The PDK used here is ASAP7 with modified .lib files: the timing, capacitance and power values were changed, while the .lef, .gds and wire RC files are unchanged. All results below are for the modified .lib, and differ from what the original PDK gives.

$ cat src/rtl/mips_multicycle_core.sv
// Multicycle MIPS subset core: one shared memory port, one instruction in flight,
// FETCH/DECODE/EXEC/MEM_RD/MEM_WR/WB sequencing with an absorbing HALT on illegal opcodes.
module mips_multicycle_core #(
    parameter int          N        = 32,
    parameter logic [N-1:0] RESET_PC = 'h00400000,
    parameter int          CNT_W    = 16
) (
    input  logic             clk,
    input  logic             rstb,
    output logic [N-1:0]     mem_addr,
    output logic [N-1:0]     mem_wdata,
    output logic             mem_rd_ena,
    output logic             mem_wr_ena,
    input  logic [N-1:0]     mem_rdata,
    input  logic             mem_ready,
    output logic             halted,
    output logic [CNT_W-1:0] retired,
    output logic [2:0]       dbg_state
);

    typedef enum logic [2:0] {
        S_FETCH  = 3'd0,
        S_DECODE = 3'd1,
        S_EXEC   = 3'd2,
        S_MEM_RD = 3'd3,
        S_MEM_WR = 3'd4,
        S_WB     = 3'd5,
        S_HALT   = 3'd6
    } state_t;

    state_t         state, state_nxt;
    logic [N-1:0]   pc, a, b, alu_out, mdr, alu_y, simm, wb_data;
    logic [31:0]    ir;
    logic [N-1:0]   rf [32];
    logic [5:0]     op, funct;
    logic [4:0]     rs, rt, rd, dst;
    logic           is_r, is_addi, is_lw, is_sw, is_beq, is_j, legal, retire;

    assign op    = ir[31:26];
    assign rs    = ir[25:21];
    assign rt    = ir[20:16];
    assign rd    = ir[15:11];
    assign funct = ir[5:0];
    assign simm  = {{(N-16){ir[15]}}, ir[15:0]};

    always_comb begin
        is_r    = (op == 6'd0) && (funct == 6'd32 || funct == 6'd34 || funct == 6'd36 ||
                                   funct == 6'd37 || funct == 6'd42);
        is_addi = (op == 6'd8);
        is_lw   = (op == 6'd35);
        is_sw   = (op == 6'd43);
        is_beq  = (op == 6'd4);
        is_j    = (op == 6'd2);
        legal   = is_r || is_addi || is_lw || is_sw || is_beq || is_j;
        dst     = is_r ? rd : rt;
        wb_data = is_lw ? mdr : alu_out;
    end

    // Non-R-type paths (addi, lw/sw address) all reduce to A + simm.
    always_comb begin
        alu_y = a + simm;
        if (is_r) begin
            case (funct)
                6'd34:   alu_y = a - b;
                6'd36:   alu_y = a & b;
                6'd37:   alu_y = a | b;
                6'd42:   alu_y = {{(N-1){1'b0}}, ($signed(a) < $signed(b))};
                default: alu_y = a + b;
            endcase
        end
    end

    always_ff @(posedge clk) begin
        if (rstb) state <= S_FETCH;
        else      state <= state_nxt;
    end

    always_comb begin
        state_nxt = state;
        retire    = 1'b0;
        case (state)
            S_FETCH:  if (mem_ready) state_nxt = S_DECODE;
            S_DECODE: begin
                if (!legal) state_nxt = S_HALT;
                else if (is_j) begin
                    state_nxt = S_FETCH;
                    retire    = 1'b1;
                end else state_nxt = S_EXEC;
            end
            S_EXEC: begin
                if (is_lw)      state_nxt = S_MEM_RD;
                else if (is_sw) state_nxt = S_MEM_WR;
                else if (is_beq) begin
                    state_nxt = S_FETCH;
                    retire    = 1'b1;
                end else state_nxt = S_WB;
            end
            S_MEM_RD: if (mem_ready) state_nxt = S_WB;
            S_MEM_WR: if (mem_ready) begin
                state_nxt = S_FETCH;
                retire    = 1'b1;
            end
            S_WB: begin
                state_nxt = S_FETCH;
                retire    = 1'b1;
            end
            default: state_nxt = S_HALT;
        endcase
    end

    // Memory handshake: a request (rd_ena or wr_ena) stays asserted with stable
    // addr/wdata until the cycle mem_ready=1 is seen at a rising edge; mem_ready
    // outside a request is ignored. Reset drops any request in the same cycle.
    always_comb begin
        mem_rd_ena = !rstb && (state == S_FETCH || state == S_MEM_RD);
        mem_wr_ena = !rstb && (state == S_MEM_WR);
        mem_addr   = (state == S_MEM_RD || state == S_MEM_WR) ? alu_out : pc;
        mem_wdata  = (state == S_MEM_WR) ? b : '0;
        halted     = (state == S_HALT);
        dbg_state  = state;
    end

    always_ff @(posedge clk) begin
        if (rstb) begin
            pc      <= RESET_PC;
            ir      <= '0;
            a       <= '0;
            b       <= '0;
            alu_out <= '0;
            mdr     <= '0;
            retired <= '0;
            for (int i = 0; i < 32; i++) rf[i] <= '0;
        end else begin
            if (retire) retired <= retired + 1'b1;
            case (state)
                S_FETCH: if (mem_ready) begin
                    ir <= mem_rdata[31:0];
                    pc <= pc + N'(4);
                end
                S_DECODE: begin
                    a <= rf[rs];
                    b <= rf[rt];
                    if (is_j) pc <= {pc[N-1:28], ir[25:0], 2'b00};
                end
                S_EXEC: begin
                    alu_out <= alu_y;
                    if (is_beq && a == b) pc <= pc + (simm << 2);
                end
                S_MEM_RD: if (mem_ready) mdr <= mem_rdata;
                S_WB:     if (dst != 5'd0) rf[dst] <= wb_data;
                default: ;
            endcase
        end
    end

endmodule

$ cat config.mk
export PLATFORM = asap7
export DESIGN_NAME = mips_multicycle_core
export DESIGN_NICKNAME = d
export VERILOG_FILES = /design/src/rtl/mips_multicycle_core.sv
export SDC_FILE = /design/constraint.sdc
export NUM_CORES = 2
export LEC_CHECK = 0
export ABC_AREA = 1
export BUFFER_PORTS_ARGS = -buffer_cell BUFx2_ASAP7_75t_R
export CORE_MARGIN = 1
export CORE_UTILIZATION = 65
export CORNER = TC
export CTS_CLUSTER_DIAMETER = 25
export DETAILED_ROUTE_END_ITERATION = 12
export HOLD_SLACK_MARGIN = 3.0
export MAX_ROUTING_LAYER = M5
export PLACE_DENSITY = 0.91
export SYNTH_ARGS = -nofsm -noshare
export SYNTH_HDL_FRONTEND = slang
export SYNTH_SLANG_ARGS = --single-unit
export TC_NLDM_LIB_FILES = /design/modified/asap7sc7p5t_AO_RVT_TT_nldm_211120.lib /design/modified/asap7sc7p5t_INVBUF_RVT_TT_nldm_220122.lib /design/modified/asap7sc7p5t_OA_RVT_TT_nldm_211120.lib /design/modified/asap7sc7p5t_SIMPLE_RVT_TT_nldm_211120.lib /design/modified/asap7sc7p5t_SEQ_RVT_TT_nldm_220123.lib
export TNS_END_PERCENT = 1
$ cat constraint.sdc
# times in ps, capacitances in fF
create_clock -name clk -period 631 [get_ports clk]
set_clock_uncertainty 10 [all_clocks]
set_input_delay 126.2 -clock clk [delete_from_list [all_inputs] [get_ports clk]]
set_output_delay 126.2 -clock clk [all_outputs]
set_load 5 [all_outputs]
$ cat asap7_excerpts/config.mk
# Excerpt of asap7/config.mk
# The design's config.mk overrides what is set with ?=.
export DONT_USE_CELLS          = *x1p*_ASAP7* *xp*_ASAP7*
export DONT_USE_CELLS          += SDF* ICG*
export MIN_ROUTING_LAYER       ?= M2
export MIN_CLK_ROUTING_LAYER   ?= M4
export MAX_ROUTING_LAYER       ?= M7
$ cat asap7_excerpts/tech.lef
# Excerpt of asap7/lef/asap7_tech_1x_201209.lef
LAYER M2
  TYPE ROUTING ;
  DIRECTION HORIZONTAL ;
  WIDTH 0.018 ;
  PITCH 0.045 0.036 ;
END M2
LAYER M3
  TYPE ROUTING ;
  DIRECTION VERTICAL ;
  PITCH 0.036 ;
  WIDTH 0.018 ;
END M3
LAYER M4
  TYPE ROUTING ;
  DIRECTION HORIZONTAL ;
  PITCH 0.048 ;
  WIDTH 0.024 ;
END M4
LAYER M5
  TYPE ROUTING ;
  DIRECTION VERTICAL ;
  PITCH 0.048 ;
  WIDTH 0.024 ;
END M5
LAYER M6
  TYPE ROUTING ;
  DIRECTION HORIZONTAL ;
  PITCH 0.064 ;
  WIDTH 0.032 ;
END M6
LAYER M7
  TYPE ROUTING ;
  DIRECTION VERTICAL ;
  PITCH 0.064 ;
  WIDTH 0.032 ;
  TYPE ROUTING ;
  DIRECTION VERTICAL ;
END M7
# Excerpt of asap7/lef/asap7sc7p5t_28_R_1x_220121a.lef
SITE asap7sc7p5t
  CLASS CORE ;
  SIZE 0.054 BY 0.270 ;
END asap7sc7p5t
$ cat asap7_excerpts/setRC.tcl
# Excerpt of asap7/setRC.tcl
# kohm/um and fF/um, for estimates until the routed wires are extracted.
set_layer_rc -layer M2 -resistance 4.62311E-02 -capacitance 1.84542E-01
set_layer_rc -layer M3 -resistance 3.63251E-02 -capacitance 1.53955E-01
set_layer_rc -layer M4 -resistance 2.03083E-02 -capacitance 1.89434E-01
set_layer_rc -layer M5 -resistance 1.93005E-02 -capacitance 1.71593E-01
set_layer_rc -layer M6 -resistance 1.18619E-02 -capacitance 1.76146E-01
set_layer_rc -layer M7 -resistance 1.25311E-02 -capacitance 1.47030E-01
set_wire_rc -signal -resistance 3.23151E-02 -capacitance 1.73323E-01
set_wire_rc -clock -resistance 5.13971E-02 -capacitance 1.44549E-01
$ cat asap7_excerpts/modified/cells.lib
/* Modified .lib (not the original ASAP7 values) */
/* An excerpt, not the whole library; the values are the modified ones that the flow read. It holds,
   for a selection of cell families, the type with the most instances after synthesis. It also
   covers part of the worst setup path after synthesis. Some of that path's arcs have their delay
   table, with only the index points near the path's slews and loads. The other tables are samples,
   cut to their first index points. All files have the units and conditions of the first. Other
   cells, attributes and tables are omitted. */
/* /design/modified/asap7sc7p5t_AO_RVT_TT_nldm_211120.lib (modified) */
library (asap7sc7p5t_AO_RVT_TT_nldm_211120) {
  delay_model : table_lookup;
  capacitive_load_unit (1,ff);
  leakage_power_unit : "1pW";
  time_unit : "1ps";
  voltage_unit : "1V";
  nom_voltage : 0.7;
  lu_table_template (delay_template_7x7_x1) {
    variable_1 : input_net_transition;
    variable_2 : total_output_net_capacitance;
  }
  power_lut_template (power_template_7x7_x1) {
    variable_1 : input_transition_time;
    variable_2 : total_output_net_capacitance;
  }
  cell (AO21x1_ASAP7_75t_R) {
    area : 0.08748;
    leakage_power () {
      value : 167.44;
    }
    pin (Y) {
      direction : output;
      function : "(A1 * A2) + (B)";
      timing () {
        related_pin : "A1";
        timing_sense : positive_unate;
        timing_type : combinational;
        cell_rise (delay_template_7x7_x1) {
          index_1 ("5, 10, 20");
          index_2 ("0.72, 1.44, 2.88");
          values ( \
            "11.6117, 13.8907, 18.032", \
            "12.3832, 14.6612, 18.7987", \
            "13.8005, 16.0809, 20.2268" \
          );
        }
      }
      internal_power () {
        related_pin : "B";
        when : "(!A1 * !A2)";
        rise_power (power_template_7x7_x1) {
          index_1 ("5, 10, 20");
          index_2 ("0.72, 1.44");
          values ( \
            "0.179908, 0.187124", \
            "0.172503, 0.179312", \
            "0.165248, 0.170986" \
          );
        }
      }
    }
    pin (A1) {
      direction : input;
      capacitance : 0.644989;
    }
    pin (A2) {
      direction : input;
      capacitance : 0.661223;
    }
    pin (B) {
      direction : input;
      capacitance : 0.662055;
    }
  }
}
/* /design/modified/asap7sc7p5t_INVBUF_RVT_TT_nldm_220122.lib (modified) */
library (asap7sc7p5t_INVBUF_RVT_TT_nldm_211120) {
  lu_table_template (delay_template_7x7_x1) {
    variable_1 : input_net_transition;
    variable_2 : total_output_net_capacitance;
  }
  cell (BUFx2_ASAP7_75t_R) {
    area : 0.0729;
    leakage_power () {
      value : 257.845;
    }
    pin (Y) {
      direction : output;
      function : "A";
      timing () {
        related_pin : "A";
        timing_sense : positive_unate;
        timing_type : combinational;
        cell_rise (delay_template_7x7_x1) {
          index_1 ("5, 10, 20, 40");
          index_2 ("2.88, 5.76, 11.52, 23.04");
          values ( \
            "19.265, 24.949, 35.8308, 57.3145", \
            "20.8899, 26.678, 37.4951, 58.9551", \
            "23.9841, 29.643, 40.4575, 61.9619", \
            "29.1776, 34.8955, 45.7563, 67.2055" \
          );
        }
        cell_fall (delay_template_7x7_x1) {
          index_1 ("5, 10");
          index_2 ("2.88, 5.76, 11.52");
          values ( \
            "20.2266, 25.1737, 34.2712", \
            "21.8312, 26.7788, 35.8768" \
          );
        }
      }
    }
    pin (A) {
      direction : input;
      capacitance : 0.737305;
    }
  }
  cell (INVx1_ASAP7_75t_R) {
    area : 0.04374;
    leakage_power () {
      value : 87.9931;
    }
    pin (Y) {
      direction : output;
      function : "!A";
      timing () {
        related_pin : "A";
        timing_sense : negative_unate;
        timing_type : combinational;
        cell_rise (delay_template_7x7_x1) {
          index_1 ("20, 40");
          index_2 ("0.72, 1.44, 2.88");
          values ( \
            "7.53558, 9.92459, 13.757", \
            "10.1984, 13.4541, 18.3535" \
          );
        }
      }
    }
    pin (A) {
      direction : input;
      capacitance : 0.669522;
    }
  }
}
/* /design/modified/asap7sc7p5t_OA_RVT_TT_nldm_211120.lib (modified) */
library (asap7sc7p5t_OA_RVT_TT_nldm_211120) {
  lu_table_template (delay_template_7x7_x1) {
    variable_1 : input_net_transition;
    variable_2 : total_output_net_capacitance;
  }
  power_lut_template (power_template_7x7_x1) {
    variable_1 : input_transition_time;
    variable_2 : total_output_net_capacitance;
  }
  cell (OA21x2_ASAP7_75t_R) {
    area : 0.10206;
    leakage_power () {
      value : 268.511;
    }
    pin (Y) {
      direction : output;
      function : "(A1 * B) + (A2 * B)";
      timing () {
        related_pin : "A1";
        timing_sense : positive_unate;
        timing_type : combinational;
        cell_rise (delay_template_7x7_x1) {
          index_1 ("5, 10");
          index_2 ("1.44, 2.88");
          values ( \
            "17.0383, 20.0173", \
            "18.2668, 21.2438" \
          );
        }
      }
      internal_power () {
        related_pin : "B";
        when : "(!A1 * A2)";
        rise_power (power_template_7x7_x1) {
          index_1 ("5, 10, 20");
          index_2 ("1.44, 2.88, 5.76");
          values ( \
            "0.197377, 0.206915, 0.216592", \
            "0.193169, 0.20242, 0.212344", \
            "0.188414, 0.192696, 0.203475" \
          );
        }
      }
    }
    pin (A1) {
      direction : input;
      capacitance : 0.582418;
    }
    pin (A2) {
      direction : input;
      capacitance : 0.614136;
    }
    pin (B) {
      direction : input;
      capacitance : 0.601287;
    }
  }
}
/* /design/modified/asap7sc7p5t_SIMPLE_RVT_TT_nldm_211120.lib (modified) */
library (asap7sc7p5t_SIMPLE_RVT_TT_nldm_211120) {
  lu_table_template (delay_template_7x7_x1) {
    variable_1 : input_net_transition;
    variable_2 : total_output_net_capacitance;
  }
  cell (AND2x2_ASAP7_75t_R) {
    area : 0.08748;
    leakage_power () {
      value : 286.091;
    }
    pin (Y) {
      direction : output;
      function : "(A * B)";
      timing () {
        related_pin : "A";
        timing_sense : positive_unate;
        timing_type : combinational;
        cell_rise (delay_template_7x7_x1) {
          index_1 ("20, 40");
          index_2 ("1.44, 2.88, 5.76");
          values ( \
            "12.2832, 14.1918, 17.5278", \
            "14.3146, 16.255, 19.6412" \
          );
        }
      }
    }
    pin (A) {
      direction : input;
      capacitance : 0.512326;
    }
    pin (B) {
      direction : input;
      capacitance : 0.557901;
    }
  }
  cell (FAx1_ASAP7_75t_R) {
    area : 0.20412;
    leakage_power () {
      value : 451.963;
    }
    pin (CON) {
      direction : output;
      function : "(!A * !B) + (!A * !CI) + (!B * !CI)";
      timing () {
        related_pin : "A";
        timing_sense : negative_unate;
        timing_type : combinational;
        cell_rise (delay_template_7x7_x1) {
          index_1 ("5, 10");
          index_2 ("0.72, 1.44, 2.88");
          values ( \
            "17.2921, 22.3646, 32.4543", \
            "18.7325, 23.8534, 33.9307" \
          );
        }
      }
    }
    pin (SN) {
      direction : output;
      function : "(A * B * !CI) + (A * !B * CI) + (!A * B * CI) + (!A * !B * !CI)";
    }
    pin (A) {
      direction : input;
      capacitance : 2.24716;
    }
    pin (B) {
      direction : input;
      capacitance : 2.45595;
    }
    pin (CI) {
      direction : input;
      capacitance : 1.83819;
    }
  }
  cell (NAND2x1_ASAP7_75t_R) {
    area : 0.08748;
    leakage_power () {
      value : 125.905;
    }
    pin (Y) {
      direction : output;
      function : "(!A) + (!B)";
      timing () {
        related_pin : "A";
        timing_sense : negative_unate;
        timing_type : combinational;
        cell_rise (delay_template_7x7_x1) {
          index_1 ("5, 10, 20");
          index_2 ("0.72, 1.44");
          values ( \
            "8.30168, 10.673", \
            "9.674, 12.1232", \
            "12.6006, 15.0036" \
          );
        }
      }
    }
    pin (A) {
      direction : input;
      capacitance : 1.0892;
    }
    pin (B) {
      direction : input;
      capacitance : 1.08936;
    }
  }
  cell (NOR2x1_ASAP7_75t_R) {
    area : 0.08748;
    leakage_power () {
      value : 115.709;
    }
    pin (Y) {
      direction : output;
      function : "(!A * !B)";
      timing () {
        related_pin : "A";
        timing_sense : negative_unate;
        timing_type : combinational;
        cell_rise (delay_template_7x7_x1) {
          index_1 ("5, 10");
          index_2 ("0.72, 1.44, 2.88");
          values ( \
            "7.59685, 9.89336, 14.4175", \
            "8.8276, 11.1422, 15.6899" \
          );
        }
      }
    }
    pin (A) {
      direction : input;
      capacitance : 1.04141;
    }
    pin (B) {
      direction : input;
      capacitance : 1.05787;
    }
  }
  cell (OR3x1_ASAP7_75t_R) {
    area : 0.08748;
    leakage_power () {
      value : 140.277;
    }
    pin (Y) {
      direction : output;
      function : "(A) + (B) + (C)";
      timing () {
        related_pin : "A";
        timing_sense : positive_unate;
        timing_type : combinational;
        cell_rise (delay_template_7x7_x1) {
          index_1 ("5, 10");
          index_2 ("0.72, 1.44, 2.88");
          values ( \
            "9.18024, 11.2918, 15.3047", \
            "10.3365, 12.4441, 16.4633" \
          );
        }
      }
    }
    pin (A) {
      direction : input;
      capacitance : 0.627;
    }
    pin (B) {
      direction : input;
      capacitance : 0.586246;
    }
    pin (C) {
      direction : input;
      capacitance : 0.586549;
    }
  }
  cell (XOR2x2_ASAP7_75t_R) {
    area : 0.16038;
    leakage_power () {
      value : 559.95;
    }
    pin (Y) {
      direction : output;
      function : "(A * !B) + (!A * B)";
      timing () {
        related_pin : "A";
        timing_sense : positive_unate;
        timing_type : combinational;
        when : "!B";
        cell_rise (delay_template_7x7_x1) {
          index_1 ("5, 10, 20");
          index_2 ("1.44, 2.88, 5.76");
          values ( \
            "10.9747, 12.836, 16.0259", \
            "11.5494, 13.4094, 16.5993", \
            "12.6151, 14.4664, 17.6451" \
          );
        }
      }
    }
    pin (A) {
      direction : input;
      capacitance : 0.966879;
    }
    pin (B) {
      direction : input;
      capacitance : 1.02063;
    }
  }
}
/* /design/modified/asap7sc7p5t_SEQ_RVT_TT_nldm_220123.lib (modified) */
library (asap7sc7p5t_SEQ_RVT_TT_nldm_220123) {
  lu_table_template (delay_template_7x7) {
    variable_1 : input_net_transition;
    variable_2 : total_output_net_capacitance;
  }
  power_lut_template (passive_power_template_7x1) {
    variable_1 : input_transition_time;
  }
  cell (DFFHQNx1_ASAP7_75t_R) {
    area : 0.2916;
    leakage_power () {
      value : 344.606;
    }
    pin (QN) {
      direction : output;
      function : "IQN";
      timing () {
        related_pin : "CLK";
        timing_sense : non_unate;
        timing_type : rising_edge;
        cell_rise (delay_template_7x7) {
          index_1 ("5, 10, 20");
          index_2 ("0.72, 1.44");
          values ( \
            "37.0396, 40.8892", \
            "38.4029, 42.2569", \
            "40.977, 44.832" \
          );
        }
      }
    }
    pin (CLK) {
      direction : input;
      capacitance : 0.52221;
      internal_power () {
        when : "(!D * !QN)";
        fall_power (passive_power_template_7x1) {
          index_1 ("5, 10, 20");
          values ( \
            "0.763203, 0.758639, 0.750793" \
          );
        }
      }
    }
    pin (D) {
      direction : input;
      capacitance : 0.614704;
    }
    ff (IQN,IQNN) {
      clocked_on : "CLK";
      next_state : "!D";
    }
  }
}
Results with the modified .lib:
## Cells and area after synthesis, for the excerpt's cell types

Instances and area:

| cell | count | total area (sq um) |
|---|---|---|
| INVx1 | 1704 | 74.533 |
| AO21x1 | 1261 | 110.312 |
| DFFHQNx1 | 1201 | 350.212 |
| BUFx2 | 840 | 61.236 |
| OA21x2 | 792 | 80.832 |
| AND2x2 | 650 | 56.862 |
| NAND2x1 | 246 | 21.520 |
| OR3x1 | 232 | 20.295 |
| NOR2x1 | 208 | 18.196 |
| XOR2x2 | 139 | 22.293 |
| FAx1 | 4 | 0.816 |
| types not in the excerpt (29) | 3039 | 351.203 |
| all cells | 10316 | 1168.310 |

## Cell delays on the worst setup path before layout

Ideal clock, no wire load.

| start of the path | value |
|---|---|
| kind | input to output |
| arrival at the input port | 126.2 ps |

Arcs:

| cell | pins | edge in and out | input slew (ps) | load capacitance (fF) | arc delay (ps) |
|---|---|---|---|---|---|
| BUFx2 | A to Y | fall to fall | 0.0 | 5.83 | 23.7 |
| INVx1 | A to Y | fall to rise | 22.4 | 2.06 | 12.1 |
| BUFx2 | A to Y | rise to rise | 15.1 | 7.15 | 30.8 |
| BUFx2 | A to Y | rise to rise | 32.8 | 5.20 | 31.9 |
| AND2x2 | A to Y | rise to rise | 25.3 | 5.00 | 17.2 |

| end of the path | value |
|---|---|
| arrival time | 241.8 ps |
| data required time | 494.8 ps |
| path slack | 253.0 ps |

Results with the modified .lib:
==> metrics.txt <==
# TYPE chip_impl_metric gauge
chip_impl_metric{name="total_area_of_multi_input_combinational_cells",unit="um2"} 673
chip_impl_metric{name="io-pin-count",unit=""} 121
chip_impl_info{name="cts_tree",value="built"} 1
chip_impl_metric{name="post-place-cells",unit=""} 10000
chip_impl_metric{name="setup_violation_total_in_the_final_timing_report",unit=""} 0
chip_impl_metric{name="post_cts.repair.setup_buffers",unit=""} 0
chip_impl_metric{name="starting_density_of_the_core",unit="%"} 65.5
chip_impl_info{name="worst_min_delay_path_category",value="in -> reg"} 1
chip_impl_metric{name="area.growth.synth_to_final",unit="%"} -0.763
chip_impl_metric{name="maximum_number_of_pins_on_one_net_before_global_route_repair",unit=""} 168
chip_impl_info{name="criticalPathCategory",value="reg -> out"} 1
chip_impl_metric{name="grt_pass1_wl",unit="um"} 51000
chip_impl_metric{name="synthesis.yosys.warnings",unit=""} 1
chip_impl_metric{name="diodes",unit=""} 0
chip_impl_metric{name="floorplan.die_area",unit="um2"} 1970
chip_impl_info{name="clockRootBuffer",value="BUFx8_ASAP7_75t_R"} 1
chip_impl_metric{name="detail_route.first_pass.iterations",unit=""} 8
chip_impl_metric{name="post_layout_nonfiller_instances",unit=""} 10100
chip_impl_metric{name="detailroute.via_count",unit=""} 97800
chip_impl_metric{name="synth.cell_area",unit="um2"} 1170
chip_impl_info{name="outcome",value="finished with violations"} 1
chip_impl_metric{name="total_wire_length_after_detailed_routing",unit="um"} 35300
chip_impl_metric{name="crit_path_arrival_time",unit="ps"} 477
chip_impl_metric{name="finalWorstPathRequiredPeriod",unit="ps"} 613
chip_impl_metric{name="instance_area_after_placement",unit="um2"} 1130
chip_impl_metric{name="layout-drive-gt1-share",unit="%"} 22.1
chip_impl_metric{name="clockBufferDepth",unit=""} 3
chip_impl_info{name="startpoint_type",value="flop"} 1
chip_impl_metric{name="path_max_fanout",unit=""} 32
chip_impl_metric{name="netlist.area_leader.share",unit="%"} 30.0
chip_impl_metric{name="final_instance_area",unit="um2"} 1160
chip_impl_metric{name="drt_iter0_drc",unit=""} 2972
chip_impl_metric{name="setup_total_negative_slack",unit="ps"} 0
chip_impl_metric{name="syn-mean-instance-area",unit="um2"} 0.113
chip_impl_metric{name="cts-buffers-inserted",unit=""} 52
chip_impl_metric{name="power.ir.vdd_worst",unit="mV"} 9.50
chip_impl_info{name="rsz_0062_raised_after_global_routing",value="no"} 1
chip_impl_metric{name="yosys_register_bits",unit=""} 1201
chip_impl_info{name="yosysTopAreaCell",value="DFFHQNx1_ASAP7_75t_R"} 1
chip_impl_metric{name="io_buffer_count",unit=""} 120
chip_impl_metric{name="routed_via_density",unit=""} 9.66
chip_impl_metric{name="core_area",unit="um2"} 1780
chip_impl_metric{name="post_cts_resize_count",unit=""} 0
chip_impl_info{name="failed_checks",value="max-slew violations"} 1
chip_impl_metric{name="ys_async_sr_fraction",unit="%"} 0
chip_impl_metric{name="cts_hold_buffers",unit=""} 0
chip_impl_metric{name="netlist_instances",unit=""} 10300
chip_impl_metric{name="num-fill-cells",unit=""} 8231
chip_impl_metric{name="cts_htree_levels",unit=""} 2
chip_impl_metric{name="seq_area_frac_synth",unit="%"} 30.0
chip_impl_metric{name="synth_nets",unit=""} 10400
chip_impl_metric{name="worstMarginPinSlew",unit="ps"} 402
chip_impl_metric{name="drv_cap",unit=""} 0
chip_impl_metric{name="place_congestion",unit=""} 0.760
chip_impl_metric{name="core.rowCount",unit=""} 156
chip_impl_metric{name="gr-usage-all-layers",unit="%"} 26.9
chip_impl_metric{name="cts_num_sinks",unit=""} 1201
chip_impl_metric{name="grt_pass1_vias",unit=""} 84800
chip_impl_metric{name="slew_violations",unit=""} 259
chip_impl_metric{name="die_w",unit="um"} 44.4
chip_impl_metric{name="drtAntennaViolNets",unit=""} 0
chip_impl_metric{name="post-dp-hpwl",unit="um"} 21900
chip_impl_metric{name="dieHeight",unit="um"} 44.4
chip_impl_info{name="synthTopCellsByArea",value="DFFHQNx1_ASAP7_75t_R (30%), AO21x1_ASAP7_75t_R (9.4%), AOI21x1_ASAP7_75t_R (7.6%), OAI21x1_ASAP7_75t_R (7.2%), OA21x2_ASAP7_75t_R (6.9%)"} 1
chip_impl_metric{name="max-slew-margin-rel",unit="%"} -25.6
chip_impl_metric{name="leakagePower",unit="uW"} 1.81
chip_impl_metric{name="period_share",unit="%"} 97.2
chip_impl_metric{name="fmaxAchievable",unit="GHz"} 1.63
chip_impl_info{name="setup.worst_path.end_class",value="output pin"} 1
chip_impl_metric{name="final_routed_drc_violation_total",unit=""} 0
chip_impl_metric{name="final_hold_viol_count",unit=""} 0
chip_impl_metric{name="clkLatencyLatePin",unit="ps"} 126
chip_impl_metric{name="synth.distinct_cells",unit=""} 40
chip_impl_metric{name="design.final.nets",unit=""} 9734
chip_impl_metric{name="power-per-cell-area",unit="nW/um2"} 10200
chip_impl_metric{name="cts.reportedPaths.clkPinSlew",unit="ps"} 22
chip_impl_metric{name="routedWlPerCell",unit="um"} 3.49
chip_impl_metric{name="timing.critical_path.required",unit="ps"} 495
chip_impl_info{name="ys_dominant_reg_cell",value="DFFHQNx1_ASAP7_75t_R"} 1
chip_impl_metric{name="grt_overflow_total",unit=""} 0
chip_impl_metric{name="area.sequential",unit="um2"} 350
## Yosys cell counts, drive strengths merged, types with 7 or more instances
master  instances
AND2          651
AND3          235
AND4          579
AND5            7
AO21         1261
AO22          137
AO221         170
AO31           18
AO32           64
AOI21         762
AOI22          57
AOI221         11
BUF           939
DFFHQN       1201
INV          1707
NAND2         246
NOR2          211
OA21          792
OA211          93
OAI21         719
OR2            16
OR3           232
XNOR2          53
XOR2          139
## power breakdown
group          switching (uW)  internal, uW  total, uW  leakage, uW
Combinational            3460          3360       6810         1.35
Clock                     906           753       1660       0.0634
Sequential                205          3200       3410        0.396
## metal layers
layer	wire length (um)	GRT usage, %	vias up
M5	1440	4.52	0
M6	0	-	0
M3	17300	44.3	12100
M2	9110	44.2	50700
M4	7440	7.40	1410
M7	0	-	-
M1	-	-	33600
## cell families after synthesis
family | Yosys count | share of synthesized area (%)
compound gates | 4092 | 37.7
xor+xnor | 192 | 2.64
fa+ha+maj | 6 | 0.0923
buf+inv | 2646 | 12.4
simple gates | 2179 | 17.1
flops | 1201 | 30.0
## path summary, 6_finish.rpt
kind / slack, ps / from / to / cells past startpoint
min: 12 / mem_rdata[19] / ir[19] / 2
max: 18 / dbg_state[1] / mem_addr[2] / 8
min reg2reg: 30 / rf[23][17] / rf[23][17] / 1
max reg2reg: 63 / ir[2] / rf[26][7] / 12
## metrics by stage
step	util (%)	hold slack (ps)	power [uW]	setup slack, ps
2_1_floorplan	-	29.6	9410	253
3_3_place_gp	63.6	30.4	10100	140
3_5_place_dp	63.6	30.7	10100	134
4_1_cts	64.9	5.36	11600	27.7
5_1_grt	65.0	9.06	11900	12.1
6_report	65.0	11.5	11900	17.6
## worst max-delay path: stages, from the launching register on
cell	delay, ps
DFFHQNx1_ASAP7_75t_R	57
INVx1_ASAP7_75t_R	47
AND3x1_ASAP7_75t_R	27
NOR2x1_ASAP7_75t_R	10
BUFx3_ASAP7_75t_R	39
INVx1_ASAP7_75t_R	82
NOR2x1_ASAP7_75t_R	22
AO21x1_ASAP7_75t_R	22
BUFx2_ASAP7_75t_R	28
## registers in the layout (all words and copies together) (netlist names)
register / cells
a: 32
alu_out: 32
b: 32
dbg_state: 3
ir: 32
mdr: 32
pc: 30
retired: 16
rf: 992
## final cells by class
type	instances	share of cell area (%)
timing repair buffer	264	2.28
sequential	1201	30.2
inverter	1707	6.47
clock buffer	77	1.74
multi-input combinational	6469	58.0
tap	391	0.983
clock inverter	21	0.263
## cells in the final DEF, fill, tap and decap left out, drive strengths merged
| master | instances |
|---|---|
| OR2 | 16 |
| AOI21 | 762 |
| OAI22 | 4 |
| BUF | 341 |
| OAI21 | 719 |
| OR3 | 232 |
| NAND2 | 246 |
| AOI211 | 3 |
| OA21 | 792 |
| NOR2 | 211 |
| NAND3 | 1 |
| OA22 | 1 |
| AND3 | 235 |
| MAJ | 2 |
| AO221 | 170 |
| AO22 | 137 |
| AOI22 | 57 |
| CKINVDC | 5 |
| XOR2 | 139 |
| AO21 | 1261 |
| INV | 1723 |
| OR4 | 1 |
| XNOR2 | 53 |
| AO32 | 64 |
| AOI221 | 11 |
| AND2 | 651 |
| AND5 | 7 |
| OA211 | 93 |
| DFFHQN | 1201 |
| FA | 4 |
| AO31 | 18 |
| AND4 | 579 |
(Power assumes the default switching activity.)
